`src/rtl/alu_core.sv`:
```
// Registered ALU: one operation per clock on A/B chosen by a 4-bit opcode,
// producing a result, the high half of multiply products and a C/Z/N/V status register.
module alu_core #(
  parameter int WIDTH = 8
) (
  input  logic             clk,
  input  logic             reset,
  input  logic [WIDTH-1:0] A,
  input  logic [WIDTH-1:0] B,
  input  logic [3:0]       function_select_lines,
  output logic [WIDTH-1:0] reg_out,
  output logic [WIDTH-1:0] mul_high,
  output logic [3:0]       SREG
);

  localparam int MSB = WIDTH - 1;

  localparam logic [3:0] OP_NOP  = 4'd0;
  localparam logic [3:0] OP_ADD  = 4'd1;
  localparam logic [3:0] OP_SUB  = 4'd2;
  localparam logic [3:0] OP_MUL  = 4'd3;
  localparam logic [3:0] OP_AND  = 4'd4;
  localparam logic [3:0] OP_OR   = 4'd5;
  localparam logic [3:0] OP_XOR  = 4'd6;
  localparam logic [3:0] OP_NOT  = 4'd7;
  localparam logic [3:0] OP_LSL  = 4'd8;
  localparam logic [3:0] OP_LSR  = 4'd9;
  localparam logic [3:0] OP_ASR  = 4'd10;
  localparam logic [3:0] OP_ROL  = 4'd11;
  localparam logic [3:0] OP_ROR  = 4'd12;
  localparam logic [3:0] OP_INC  = 4'd13;
  localparam logic [3:0] OP_MULS = 4'd14;
  localparam logic [3:0] OP_CMP  = 4'd15;

  localparam logic [WIDTH-1:0] SIGNED_MAX = {1'b0, {(WIDTH-1){1'b1}}};

  logic [WIDTH-1:0] result_reg, result_next;
  logic [WIDTH-1:0] mul_high_reg, mul_high_next;
  logic [3:0]       sreg_reg, sreg_next;

  logic [WIDTH:0]          add_ext, sub_ext;
  logic [2*WIDTH-1:0]      prod_u;
  logic signed [2*WIDTH-1:0] prod_s;
  logic                    c_old;

  logic [WIDTH-1:0] r;
  logic c_f, z_f, n_f, v_f;
  logic write_result, write_flags, flags_from_r, shift_v;

  assign c_old   = sreg_reg[0];
  assign add_ext = {1'b0, A} + {1'b0, B};
  // Top bit of the widened difference is the unsigned borrow.
  assign sub_ext = {1'b0, A} - {1'b0, B};
  assign prod_u  = {{WIDTH{1'b0}}, A} * {{WIDTH{1'b0}}, B};
  assign prod_s  = $signed({{WIDTH{A[MSB]}}, A}) * $signed({{WIDTH{B[MSB]}}, B});

  always_comb begin
    result_next   = result_reg;
    mul_high_next = '0;
    sreg_next     = sreg_reg;
    r             = '0;
    c_f           = c_old;
    z_f           = 1'b0;
    n_f           = 1'b0;
    v_f           = 1'b0;
    write_result  = 1'b1;
    write_flags   = 1'b1;
    flags_from_r  = 1'b1;
    shift_v       = 1'b0;

    case (function_select_lines)
      OP_NOP: begin
        write_result  = 1'b0;
        write_flags   = 1'b0;
        mul_high_next = mul_high_reg;
      end
      OP_ADD: begin
        r   = add_ext[MSB:0];
        c_f = add_ext[WIDTH];
        v_f = ~(A[MSB] ^ B[MSB]) & (A[MSB] ^ add_ext[MSB]);
      end
      OP_SUB, OP_CMP: begin
        r   = sub_ext[MSB:0];
        c_f = sub_ext[WIDTH];
        v_f = (A[MSB] ^ B[MSB]) & (A[MSB] ^ sub_ext[MSB]);
        if (function_select_lines == OP_CMP) begin
          write_result  = 1'b0;
          mul_high_next = mul_high_reg;
        end
      end
      OP_MUL: begin
        r             = prod_u[MSB:0];
        mul_high_next = prod_u[2*WIDTH-1:WIDTH];
        flags_from_r  = 1'b0;
        c_f           = |prod_u[2*WIDTH-1:WIDTH];
        z_f           = (prod_u == '0);
      end
      OP_AND: r = A & B;
      OP_OR:  r = A | B;
      OP_XOR: r = A ^ B;
      OP_NOT: begin
        r   = ~A;
        c_f = 1'b1;
      end
      OP_LSL: begin
        r       = {A[MSB-1:0], 1'b0};
        c_f     = A[MSB];
        shift_v = 1'b1;
      end
      OP_LSR: begin
        r       = {1'b0, A[MSB:1]};
        c_f     = A[0];
        shift_v = 1'b1;
      end
      OP_ASR: begin
        r       = {A[MSB], A[MSB:1]};
        c_f     = A[0];
        shift_v = 1'b1;
      end
      OP_ROL: begin
        r       = {A[MSB-1:0], c_old};
        c_f     = A[MSB];
        shift_v = 1'b1;
      end
      OP_ROR: begin
        r       = {c_old, A[MSB:1]};
        c_f     = A[0];
        shift_v = 1'b1;
      end
      OP_INC: begin
        r   = A + 1'b1;
        v_f = (A == SIGNED_MAX);
      end
      default: begin  // OP_MULS
        r             = prod_s[MSB:0];
        mul_high_next = prod_s[2*WIDTH-1:WIDTH];
        flags_from_r  = 1'b0;
        c_f           = 1'b0;
        z_f           = (prod_s == '0);
        n_f           = prod_s[2*WIDTH-1];
        // Representable only if the upper half plus result MSB are all sign copies.
        v_f           = ~((&prod_s[2*WIDTH-1:MSB]) | ~(|prod_s[2*WIDTH-1:MSB]));
      end
    endcase

    if (flags_from_r) begin
      z_f = (r == '0);
      n_f = r[MSB];
    end
    if (shift_v) begin
      v_f = n_f ^ c_f;
    end
    if (write_result) begin
      result_next = r;
    end
    if (write_flags) begin
      sreg_next = {v_f, n_f, z_f, c_f};
    end
  end

  always_ff @(posedge clk) begin
    if (reset) begin
      result_reg   <= '0;
      mul_high_reg <= '0;
      sreg_reg     <= '0;
    end else begin
      result_reg   <= result_next;
      mul_high_reg <= mul_high_next;
      sreg_reg     <= sreg_next;
    end
  end

  assign reg_out  = result_reg;
  assign mul_high = mul_high_reg;
  assign SREG     = sreg_reg;

endmodule

```
`config.mk`:
```
export PLATFORM = ihp-sg13g2
export DESIGN_NAME = alu_core
export DESIGN_NICKNAME = d
export VERILOG_FILES = /design/src/rtl/alu_core.sv
export SDC_FILE = /design/constraint.sdc
export NUM_CORES = 1
export LEC_CHECK = 0
export BUFFER_PORTS_ARGS = -buffer_cell sg13g2_buf_2
export CAP_MARGIN = 20
export CORE_MARGIN = 20
export CORE_UTILIZATION = 40
export CTS_CLUSTER_SIZE = 8
export DETAILED_ROUTE_END_ITERATION = 7
export GPL_TIMING_DRIVEN = 0
export MAX_ROUTING_LAYER = Metal4
export SLEW_MARGIN = 5
export SYNTH_ARGS = -nofsm -noshare
export SYNTH_HDL_FRONTEND = slang
export SYNTH_SLANG_ARGS = --single-unit
export TNS_END_PERCENT = 5
```
`constraint.sdc`:
```
create_clock -name clk -period 3.2 [get_ports clk]
set_input_delay 0.32 -clock clk [delete_from_list [all_inputs] [get_ports clk]]
set_output_delay 0.32 -clock clk [all_outputs]
set_load 0.02 [all_outputs]
```
Word-level counts from Yosys, hierarchy flattened --
Index checks and enable logic that the tools add are counted. Widths: inputs -> output; s select.
Word-level totals: flip-flop bits (word level) 20, input port bits 22, word-level logic and storage cells 70, memories 0, output and inout bits 20, memory bits (read-only) 0, RAM bits 0, bits in latches 0
Operators by class: mux-type cells 14, div/mod/pow operators 0, order comparisons 0, shift-type cells 0, equality and inequality tests 16, add/subtract/negate cells 3, bitwise operators 15, $mul 2, reduce and logical (&&, ||, !) cells 17
Operators with widths (number):
- $pmux 8 s14 | 1
- $logic_not 16->1 | 2
- $mul 8x8->16 | 2
- $pmux 8 s4 | 1
- $eq 4x4->1 const B | 7
- $reduce_or 11->1 | 2
- $eq 4x3->1 const B | 4
- $reduce_or 15->1 | 1
- $reduce_or 14->1 | 1
- $reduce_or 5->1 | 2
- $add 8x8->9 | 1
- $reduce_and 9->1 | 1
- $reduce_or 9->1 | 1
- $sub 8x8->9 | 1
- $add 8x1->8 const B | 1
- $and 8x8->8 | 1
- $eq 4x2->1 const B | 2
- $eq 8x7->1 const B | 1
- $logic_not 8->1 | 1
- $mux 8 | 1
- $not 8->8 | 1
- $or 8x8->8 | 1
- $reduce_or 8->1 | 1
- $xor 8x8->8 | 1
- other kinds (14) | 29

Longest topological paths before layout --
Gate-level depths: netlist of run 1.
depth in word-level cells 7, depth in mapped cells 24, mapped depth without buffers 17

Worst setup path after synthesis of run 1 --
Ideal clock, no wire load.
path type input port to flip-flop, start input port A[6], end register sreg_reg[3], in the netlist SREG[3], path slack 0.253 ns, stages on the path 21, arrival 2.828 ns, library setup time 0.119 ns, required time 3.081 ns, buffers on the path 4, cells stage by stage buf_4 > nand2_2 > xor2_1 > xnor2_1 > xnor2_1 > xor2_1 > buf_4 > xnor2_1 > xor2_1 > xnor2_1 > a221oi_1 > buf_2 > or4_1 > a221oi_1 > or2_1 > buf_2 > a221oi_1 > or3_1 > and4_1 > xnor2_1 > a21o_1
Between the ends: cells in the longest elaborated chain, start to end 7, elaborated cells on any way between the ends 23, classes of those cells add/sub (3); mul (2); eq/ne (1); mux (6); bitwise (8); reduce/logical (3)
RTL lines:
- start, declared | line 8 | input logic [WIDTH-1:0] A,
- $mul 8x8->16 | line 55 | assign prod_s = $signed({{WIDTH{A[MSB]}}, A}) * $signed({{WIDTH{B[MSB]}}, B});
- $reduce_or 9->1 | line 142 | v_f = ~((&prod_s[2*WIDTH-1:MSB]) | ~(|prod_s[2*WIDTH-1:MSB]));
- $not 1->1 | line 142
- $or 1x1->1 | line 142
- $not 1->1 | line 142
- $pmux 1 s4 | line 71 | case (function_select_lines)
- $mux 1 (*) | line 150 | if (shift_v) begin
- end signal, assigned | line 169 | sreg_reg <= sreg_next;
- end, declared | line 39 | logic [3:0] sreg_reg, sreg_next;
Every way passes the cells marked *; elsewhere a longest branch is shown, timed or not. A chain may end at the register's enable or synchronous reset.

Worst setup path after layout of run 1 --
start input port A[0], end register sreg_reg[3], in the netlist SREG[3]
The elaborated chain is that of the path after synthesis.

==> results.json, run 1 <==
{
  "status": "finished, violations left",
  "violations": "negative setup slack",
  "track_usage_pct": 14.5,
  "die_w_um": 238,
  "final-hold-violation-count": 0,
  "start_util_pct": 41.1,
  "fmax_mhz": 292,
  "dr.pass1.iters": 5,
  "startpoint": "A[0]",
  "cts.reportedPaths.clkPinSlew_ps": 20,
  "worstMarginPinSlew_ps": 365,
  "crit_type": "primary input to flop",
  "grt.metal2_usage_pct": 25.6,
  "vias": 11418,
  "holdWs_ps": 308,
  "hpwl_mm": 37.8,
  "cts.sink_count": 20,
  "drtIter0Drc": 924,
  "synth-seq-cells": 20,
  "r2r_cells": 10,
  "tritoncts.num_buffers": 5,
  "setup_viol_count_final": 8,
  "ios": 42,
  "n_tap_cell": 0,
  "vdd_ir_drop_max_mv": 7.37,
  "antenna_cells": 0,
  "cp.arrival_ps": 3440,
  "leakagePower_uw": 1.31,
  "fin_cells": 1724,
  "r2r-start": "SREG[0]",
  "cts_root_buffer": "buf_8",
  "antenna_found_initial": 0,
  "synth_warnings": 1,
  "grt_start_max_net_pins": 9,
  "die_y_um": 238,
  "die_area_um2": 56500,
  "critical_path_required_ps": 3220,
  "slew_headroom_pct": 85.4,
  "synth_area_um2": 15600,
  "fin_crit_sh_pct": 107,
  "cts_tree": "built",
  "cts_buffer_depth": 2,
  "finalWorstSetupSlack_ps": -220,
  "drv_fanout": 0,
  "insertion_delay_ps": 140,
  "rsz0062_at_grt": "true",
  "final_nets": 1748,
  "period_needed_ps": 3420,
  "synth.avg_cell_area_um2": 10.4,
  "drv_slew": 0,
  "grt_pass1_wl_mm": 71.7,
  "hp-class": "flop to flop",
  "row_count": 51,
  "htree_levels": 2,
  "worstSetupStartpointType": "primary input",
  "powerDensity_nw_per_um2": 173,
  "finClkSkew_ps": 0.460,
  "drive_gt1_share_pct": 12.6,
  "dp_slack_ps": -1110,
  "portBuffers": 25,
  "grt-ovfl-total": 0,
  "core_region_area_um2": 38000,
  "syn_inst": 1508,
  "drt-total-wl_mm": 46.5,
  "cp-endpoint": "SREG[3]",
  "timing.rr.end": "SREG[1]",
  "hold_depth": 2,
  "cp_max_fo": 8,
  "viasPerCell": 6.62,
  "synthDistinctLibCells": 37,
  "cts_hold_buf": 0,
  "place_inst": 1633,
  "syn2layout_area_growth_pct": 17.3,
  "cap_violations": 0,
  "cpPeakStageDelay_ps": 240,
  "cpMaxStageDelayCell": "a221oi_1",
  "cp-end-kind": "flop",
  "routedWlPerCell_um": 27.0,
  "nFillCells": 2475,
  "grt_util_metal3_pct": 16.5,
  "antenna_left": 0,
  "first_global_vias": 10857,
  "drc": 0,
  "gp_congestion": 0.653,
  "grt_util_metal4_pct": 0.899,
  "r2r_setup_slack_ps": 1660,
  "grt_busiest_layer": "Metal2",
  "yosysSeqAreaShare_pct": 6.27
}
layer usage:
metal | vias up | routed length [um]
Metal1 | 5586 | -
Metal2 | 5236 | 21600
Metal3 | 596 | 20300
Metal5 | - | 0
Metal4 | 0 | 4530
cells in the mapped netlist (all sizes together):
cell / instances / area [um2]
o21ai: 152 / 1380
a22oi: 41 / 445
inv: 49 / 272
a21o: 34 / 432
or4: 1 / 14.5
nand2: 194 / 1420
buf: 177 / 1650
dfrbpq: 20 / 980
nand2b: 37 / 336
or2: 25 / 227
a21oi: 133 / 1210
and3: 13 / 165
nand4: 18 / 196
nor2b: 24 / 218
and2: 58 / 526
tiehi: 1 / 7.26
nor2: 140 / 1020
nand3b: 13 / 165
and4: 10 / 145
or3: 15 / 191
nor4: 21 / 240
xnor2: 130 / 1890
mux2: 17 / 308
xor2: 41 / 595
nand3: 44 / 399
a221oi: 54 / 784
nor3: 46 / 425
cells by family after synthesis:
kind of cell	Yosys count	share of synthesized area (%)
AND/OR/NAND/NOR	659	36.4
AO/OA/AOI/OAI	414	27.2
buffers and inverters	226	12.3
XOR/XNOR	171	15.9
flip-flops	20	6.27
multiplexers	17	1.97
other	1	0.0464
final cells by class:
type | instances | area, um2 | share of cell area, %
plain buffers | 173 | 1820 | 9.91
clock buffers | 5 | 118 | 0.643
inverters | 49 | 283 | 1.54
multi-input cells | 1261 | 12900 | 70.2
flip-flops and latches | 20 | 980 | 5.34
tie cells | 20 | 145 | 0.792
repair buffers | 196 | 2120 | 11.6
power by group:
| group | internal, uW | switching (uW) |
|---|---|---|
| Combinational | 1100 | 1500 |
| Sequential | 379 | 11.8 |
| Clock | 115 | 59.3 |
| Total | 1590 | 1570 |
per-stage QoR:
stage | TNS (ps) | power, uW | instance area [um2] | utilization [%]
after global routing | -2920 | 3410 | 18300 | 48.2
after floorplan | 0 | 2080 | 15800 | -
after detailed placement | -10780 | 2620 | 16600 | 43.6
final | -768 | 3170 | 18300 | 48.2
after global placement | -2210 | 2540 | 16000 | 42.1
after CTS | -101 | 3080 | 18300 | 48.0
placed cells by master, fill, tap and decap left out, types with 30 or more instances in the layout:
cell / Yosys / layout
a21o_1: 34 / 34
buf_4: 23 / 30
buf_1: 113 / 201
a22oi_1: 41 / 41
nor3_1: 45 / 43
nand2_1: 190 / 178
nand3_1: 44 / 44
buf_8: 6 / 37
o21ai_1: 152 / 152
xnor2_1: 130 / 130
nor2_1: 140 / 133
inv_1: 46 / 44
buf_2: 34 / 97
a221oi_1: 54 / 54
xor2_1: 41 / 41
and2_1: 58 / 58
nand2b_1: 37 / 37
a21oi_1: 132 / 125
repair_timing:
item,in CTS,in global routing
gates resized for setup,165,3
setup buffers,85,5
setup endpoints to repair,15,11
gates cloned,0,0
pin swaps,71,18
endpoints found under the hold margin,0,0
worst max-delay path, delay by kind of cell:
kind | cells | cell delay [ps]
compound gates | 7 | 1080
simple gates | 3 | 440
xor+xnor | 6 | 760
buf+inv | 9 | 840
worst min path at each step:
| stage | from | to | slack [ps] |
|---|---|---|---|
| CTS | mul_high[2] | mul_high[2] | 320 |
| global route | reg_out[1] | reg_out[1] | 330 |
| floorplan | mul_high[2] | mul_high[2] | 330 |
| finish | mul_high[2] | mul_high[2] | 310 |
| detailed placement | mul_high[2] | mul_high[2] | 310 |
| global placement | mul_high[2] | mul_high[2] | 290 |
Note: power is estimated with default switching activity, not from simulation.
==> run 2: changes to the inputs <==
- PLACE_DENSITY_LB_ADDON: unset -> 0.3
- clock period: 3.2 -> 3.75 ns (I/O delays scaled with it)
==> run 2 against run 1 <==
Compared with the run above:
- the run now ends clean
- via count is 1.8% lower
- cell count is 2.0% lower
- sequential cell count stayed put
- non-clock buffer count is 35 lower
- count of clock-buffer cells in the layout stayed put
- first-iteration DRC count is 9.6% lower
- utilization is 2.4 points lower
- combinational power is 19% lower
- total power is 18% lower
- global-route usage is 0.52 points lower
- critical path depth is 3 lower
==> results.json, run 2 (synthesis results as in run 1) <==
{
  "die_area_um2": 56500,
  "ios": 42,
  "timing.rr.end": "SREG[1]",
  "first_global_vias": 10618,
  "drtIter0Drc": 835,
  "cap_violations": 0,
  "dpl_cell_area_um2": 16600,
  "hpwl_mm": 37.6,
  "drv_fanout": 0,
  "finClkSkew_ps": 1.00,
  "min_from": "mul_high[2]",
  "path_cells": "buf_4 > buf_2 > buf_1 > buf_1 > buf_1 > buf_2 > buf_1 > a21oi_1 > xnor2_1 > xnor2_1 > o21ai_1 > a221oi_1 > buf_2 > o21ai_1 > a21oi_2 > o21ai_1 > a221oi_1 > xnor2_1 > buf_2 > o21ai_1 > a221oi_1 > a21o_1",
  "viasPerCell": 6.64,
  "syn2layout_area_growth_pct": 11.5,
  "worstHoldEndpoint": "mul_high[2]",
  "cp_top_family": "buffers and inverters",
  "period_needed_ps": 3600,
  "worstMarginPinSlew_ps": 374,
  "antenna_found_initial": 0,
  "final_cell_mix": "buf_1, nand2_1, o21ai_1",
  "slew_headroom_pct": 85.1,
  "place_inst": 1633,
  "antenna_cells": 0,
  "cp_max_fo": 8,
  "grt-ovfl-total": 0,
  "r2r-start": "SREG[0]",
  "htree_levels": 2,
  "cp-end-kind": "flop",
  "p_total_uw": 2580,
  "dr.pass1.iters": 5,
  "portBuffers": 25,
  "finalWorstSetupSlack_ps": 147,
  "cts_root_buffer": "buf_8",
  "clkPwrFrac_pct": 5.8,
  "cp_num_buf_inv": 9,
  "cts.reportedPaths.clkPinSlew_ps": 30,
  "row_count": 51,
  "intPower_uw": 1290,
  "p_sw_uw": 1290,
  "r2r_setup_slack_ps": 2230,
  "crit_type": "primary input to flop",
  "vdd_ir_drop_max_mv": 4.89,
  "comb_power_share_pct": 81.3,
  "start_util_pct": 41.1,
  "cts_tree": "built",
  "hp-class": "flop to flop",
  "insertion_delay_ps": 140,
  "antenna_left": 0,
  "worstSetupStartpointType": "primary input",
  "tritoncts.num_buffers": 5,
  "grt_pass1_wl_mm": 68.8,
  "final-hold-violation-count": 0,
  "status": "completed",
  "final_common_cell": "buf_1",
  "gp_congestion": 0.656,
  "track_usage_pct": 14.0,
  "fin_cells": 1689,
  "cpMaxStageDelayCell": "xnor2_1",
  "seqPwrFrac_pct": 12.9,
  "powerDensity_nw_per_um2": 148,
  "leakagePower_uw": 1.35,
  "drv_slew": 0,
  "fmax_mhz": 278,
  "core_region_area_um2": 38000,
  "final_nets": 1713,
  "r2r_cells": 10,
  "cts_buffer_depth": 2,
  "vias": 11218,
  "routedWlPerCell_um": 26.8,
  "final_area_um2": 17400,
  "cp.arrival_ps": 3630,
  "hold_depth": 2,
  "die_w_um": 238,
  "cpPeakStageDelay_ps": 350,
  "cts.sink_count": 20,
  "fin_crit_sh_pct": 96.1,
  "final_util_pct": 45.8,
  "drt-total-wl_mm": 45.3,
  "swShare_pct": 50.0,
  "drive_gt1_share_pct": 10.7,
  "setup_viol_count_final": 0,
  "die_y_um": 238,
  "critical_path_required_ps": 3770,
  "dp_slack_ps": -591,
  "n_tap_cell": 0,
  "grt_start_max_net_pins": 9,
  "drc": 0
}
## run 2: timing repair
item                                    in CTS  in global routing
pin swaps                                    9                 51
endpoints found under the setup margin      11                 11
hold buffers                                 0                  0
resized for setup                           21                 69
setup buffers                                8                 43
## run 2: layer usage
layer	vias to the layer above	track usage, %	routed length (um)
Metal5	-	-	0
Metal4	0	1.27	4530
Metal3	576	16.4	20500
Metal2	5137	23.6	20300
Metal1	5505	-	-
## run 2: final cells by class
class,count,area [um2]
Inverter,49,279
Multi-Input combinational cell,1261,12800
Timing Repair Buffer,157,1370
Buffer,177,1690
Sequential cell,20,980
Fill cell,2509,20600
Tie cell,20,145
Clock buffer,5,118
## run 2: worst max-delay path by stage
| stage | start | to | slack (ps) | cells past startpoint |
|---|---|---|---|---|
| global route | A[1] | SREG[3] | -30 | 27 |
| floorplan | A[6] | SREG[3] | 750 | 21 |
| CTS | A[1] | SREG[3] | 6 | 27 |
| detailed placement | A[1] | SREG[3] | -590 | 25 |
| global placement | B[2] | SREG[3] | -2 | 21 |
| finish | A[6] | SREG[3] | 150 | 22 |
## run 2: power by group through the flow
stage | Clock, uW | Combinational (uW) | Sequential, uW
floorplan | 0 | 1430 | 348
global placement | 0 | 1840 | 336
detailed placement | 0 | 1900 | 336
CTS | 153 | 1950 | 334
global route | 162 | 2290 | 336
finish | 150 | 2100 | 334
## run 2: per-stage QoR
stage,TNS [ps],hold WS (ps)
floorplan,0,334
finish,0,302
global placement,-2.04,284
CTS,0,308
detailed placement,-3860,296
global route,-28.1,330
## run 2: worst reg2reg max path: cells and delay by family (launching register included)
kind            cells  stage delay, ps
flops               1             230
simple gates        7             920
compound gates      3             260
==> run 3: changes to the inputs <==
- CORE_ASPECT_RATIO: unset -> 1.1
==> run 3 against run 2 <==
Compared with the run above:
- clock power barely moved
- critical path depth rose by 4
- maximum frequency fell by 1.5%
- register-to-register slack improved by 110 ps
- sequential cell count did not move
- cell count rose by 1.2%
- critical path type unchanged
- highest routed layer unchanged
==> results.json, run 3 (synthesis results as in run 1) <==
{
  "cpPeakStageDelay_ps": 390,
  "routedWlPerCell_um": 26.5,
  "drv_slew": 0,
  "grt_pass1_wl_mm": 68.4,
  "cts.sink_count": 20,
  "slew_headroom_pct": 84.1,
  "cts_hold_buf": 0,
  "nFillCells": 2542,
  "start_util_pct": 40.7,
  "period_needed_ps": 3660,
  "r2r_setup_slack_ps": 2340,
  "hold_depth": 2,
  "hpwl_mm": 37.2,
  "r2r_cells": 10,
  "syn2layout_area_growth_pct": 12.5,
  "track_usage_pct": 14.1,
  "fmax_mhz": 273,
  "cp-end-kind": "flop",
  "r2r-start": "SREG[0]",
  "cp.arrival_ps": 3680,
  "fin_crit_sh_pct": 97.6,
  "first_global_vias": 10554,
  "drv_fanout": 0,
  "worstSetupStartpointType": "primary input",
  "critical_path_required_ps": 3770,
  "drive_gt1_share_pct": 10.6,
  "cts_buffer_depth": 2,
  "crit_type": "primary input to flop",
  "cp_max_fo": 8,
  "p_total_uw": 2640,
  "vdd_ir_drop_max_mv": 4.28,
  "drtIter0Drc": 936,
  "antenna_cells": 0,
  "drt-total-wl_mm": 45.3,
  "finClkSkew_ps": 1.68,
  "setup_viol_count_final": 0,
  "grt_start_max_net_pins": 9,
  "row_count": 54,
  "final-hold-violation-count": 0,
  "core_region_area_um2": 38400,
  "powerDensity_nw_per_um2": 150,
  "antenna_left": 0,
  "insertion_delay_ps": 140,
  "cpMaxStageDelayCell": "a221oi_1",
  "status": "completed",
  "htree_levels": 2,
  "die_w_um": 229,
  "tritoncts.num_buffers": 5,
  "cp-endpoint": "SREG[3]",
  "portBuffers": 25,
  "leakagePower_uw": 1.36,
  "timing.rr.end": "SREG[1]",
  "ios": 42,
  "worstMarginPinSlew_ps": 398,
  "grt-ovfl-total": 0,
  "startpoint": "A[5]",
  "regArea_um2": 980,
  "viasPerCell": 6.69,
  "cts.reportedPaths.clkPinSlew_ps": 30,
  "cts_root_buffer": "buf_8",
  "multi_input_comb_area_um2": 12800,
  "vias": 11436,
  "cts_tree": "built",
  "hp-class": "flop to flop",
  "final_common_cell": "buf_1",
  "die_y_um": 247,
  "antenna_found_initial": 0,
  "setup_tns_ps": 0,
  "n_tap_cell": 0,
  "final_nets": 1733,
  "gp_congestion": 0.655,
  "dr.pass1.iters": 7,
  "cap_violations": 0,
  "die_area_um2": 56500,
  "drc": 0,
  "final_cell_mix": "buf_1, nand2_1, o21ai_1"
}
[run 3: cell count changes in the layout (fill, tap and decap cells not counted), sizes merged]
cell  before  now
buf      339  359
[run 3: metal layers]
layer | vias up | global-route usage (%) | wire (um)
Metal5 | - | - | 0
Metal4 | 0 | 0.685 | 4190
Metal3 | 647 | 16.1 | 20000
Metal2 | 5237 | 24.9 | 21200
Metal1 | 5552 | - | -
[run 3: through the flow]
stage,setup slack (ps),instance area [um2],util [%],hold slack (ps),instances
floorplan,748,15800,-,334,1527
CTS,0.625,16900,44.0,299,1654
detailed placement,-595,16600,43.2,291,1633
global placement,-50.1,16000,41.7,288,1552
global route,-64.6,17600,45.8,320,1709
finish,90.4,17600,45.8,296,1709
[run 3: worst min-delay path by stage]
| stage | start | to |
|---|---|---|
| final | mul_high[2] | mul_high[2] |
| after global routing | mul_high[2] | mul_high[2] |
| after CTS | mul_high[2] | mul_high[2] |
| after detailed placement | mul_high[2] | mul_high[2] |
| after global placement | mul_high[2] | mul_high[2] |
| after floorplan | mul_high[2] | mul_high[2] |
[run 3: worst max-delay path: cells and delay by family]
family	cells	cell delay, ps
AOI/OAI and AO/OA	5	850
xor gates and xnor gates	4	490
buffers and inverters	9	950
muxes	1	200
and+or+nand+nor	7	810
[run 3: cell type report]
type                            count  area share [%]
Buffer                            176            9.52
Clock buffer                        5           0.671
Inverter                           49            1.59
Multi-Input combinational cell   1261            72.9
Sequential cell                    20            5.57
Tie cell                           20           0.825
Timing Repair Buffer              178            8.89
[run 3: power by group]
| part | internal [uW] | switching [uW] | total (uW) |
|---|---|---|---|
| combinational | 884 | 1270 | 2160 |
| clock | 98.0 | 53.1 | 152 |
| sequential | 323 | 9.96 | 333 |
| total | 1310 | 1340 | 2640 |
[run 3: what timing repair did]
action,4_1_cts,5_1_grt
gates resized for setup,17,76
setup buffers,16,56
pin swaps,15,60
setup endpoints to repair,10,10
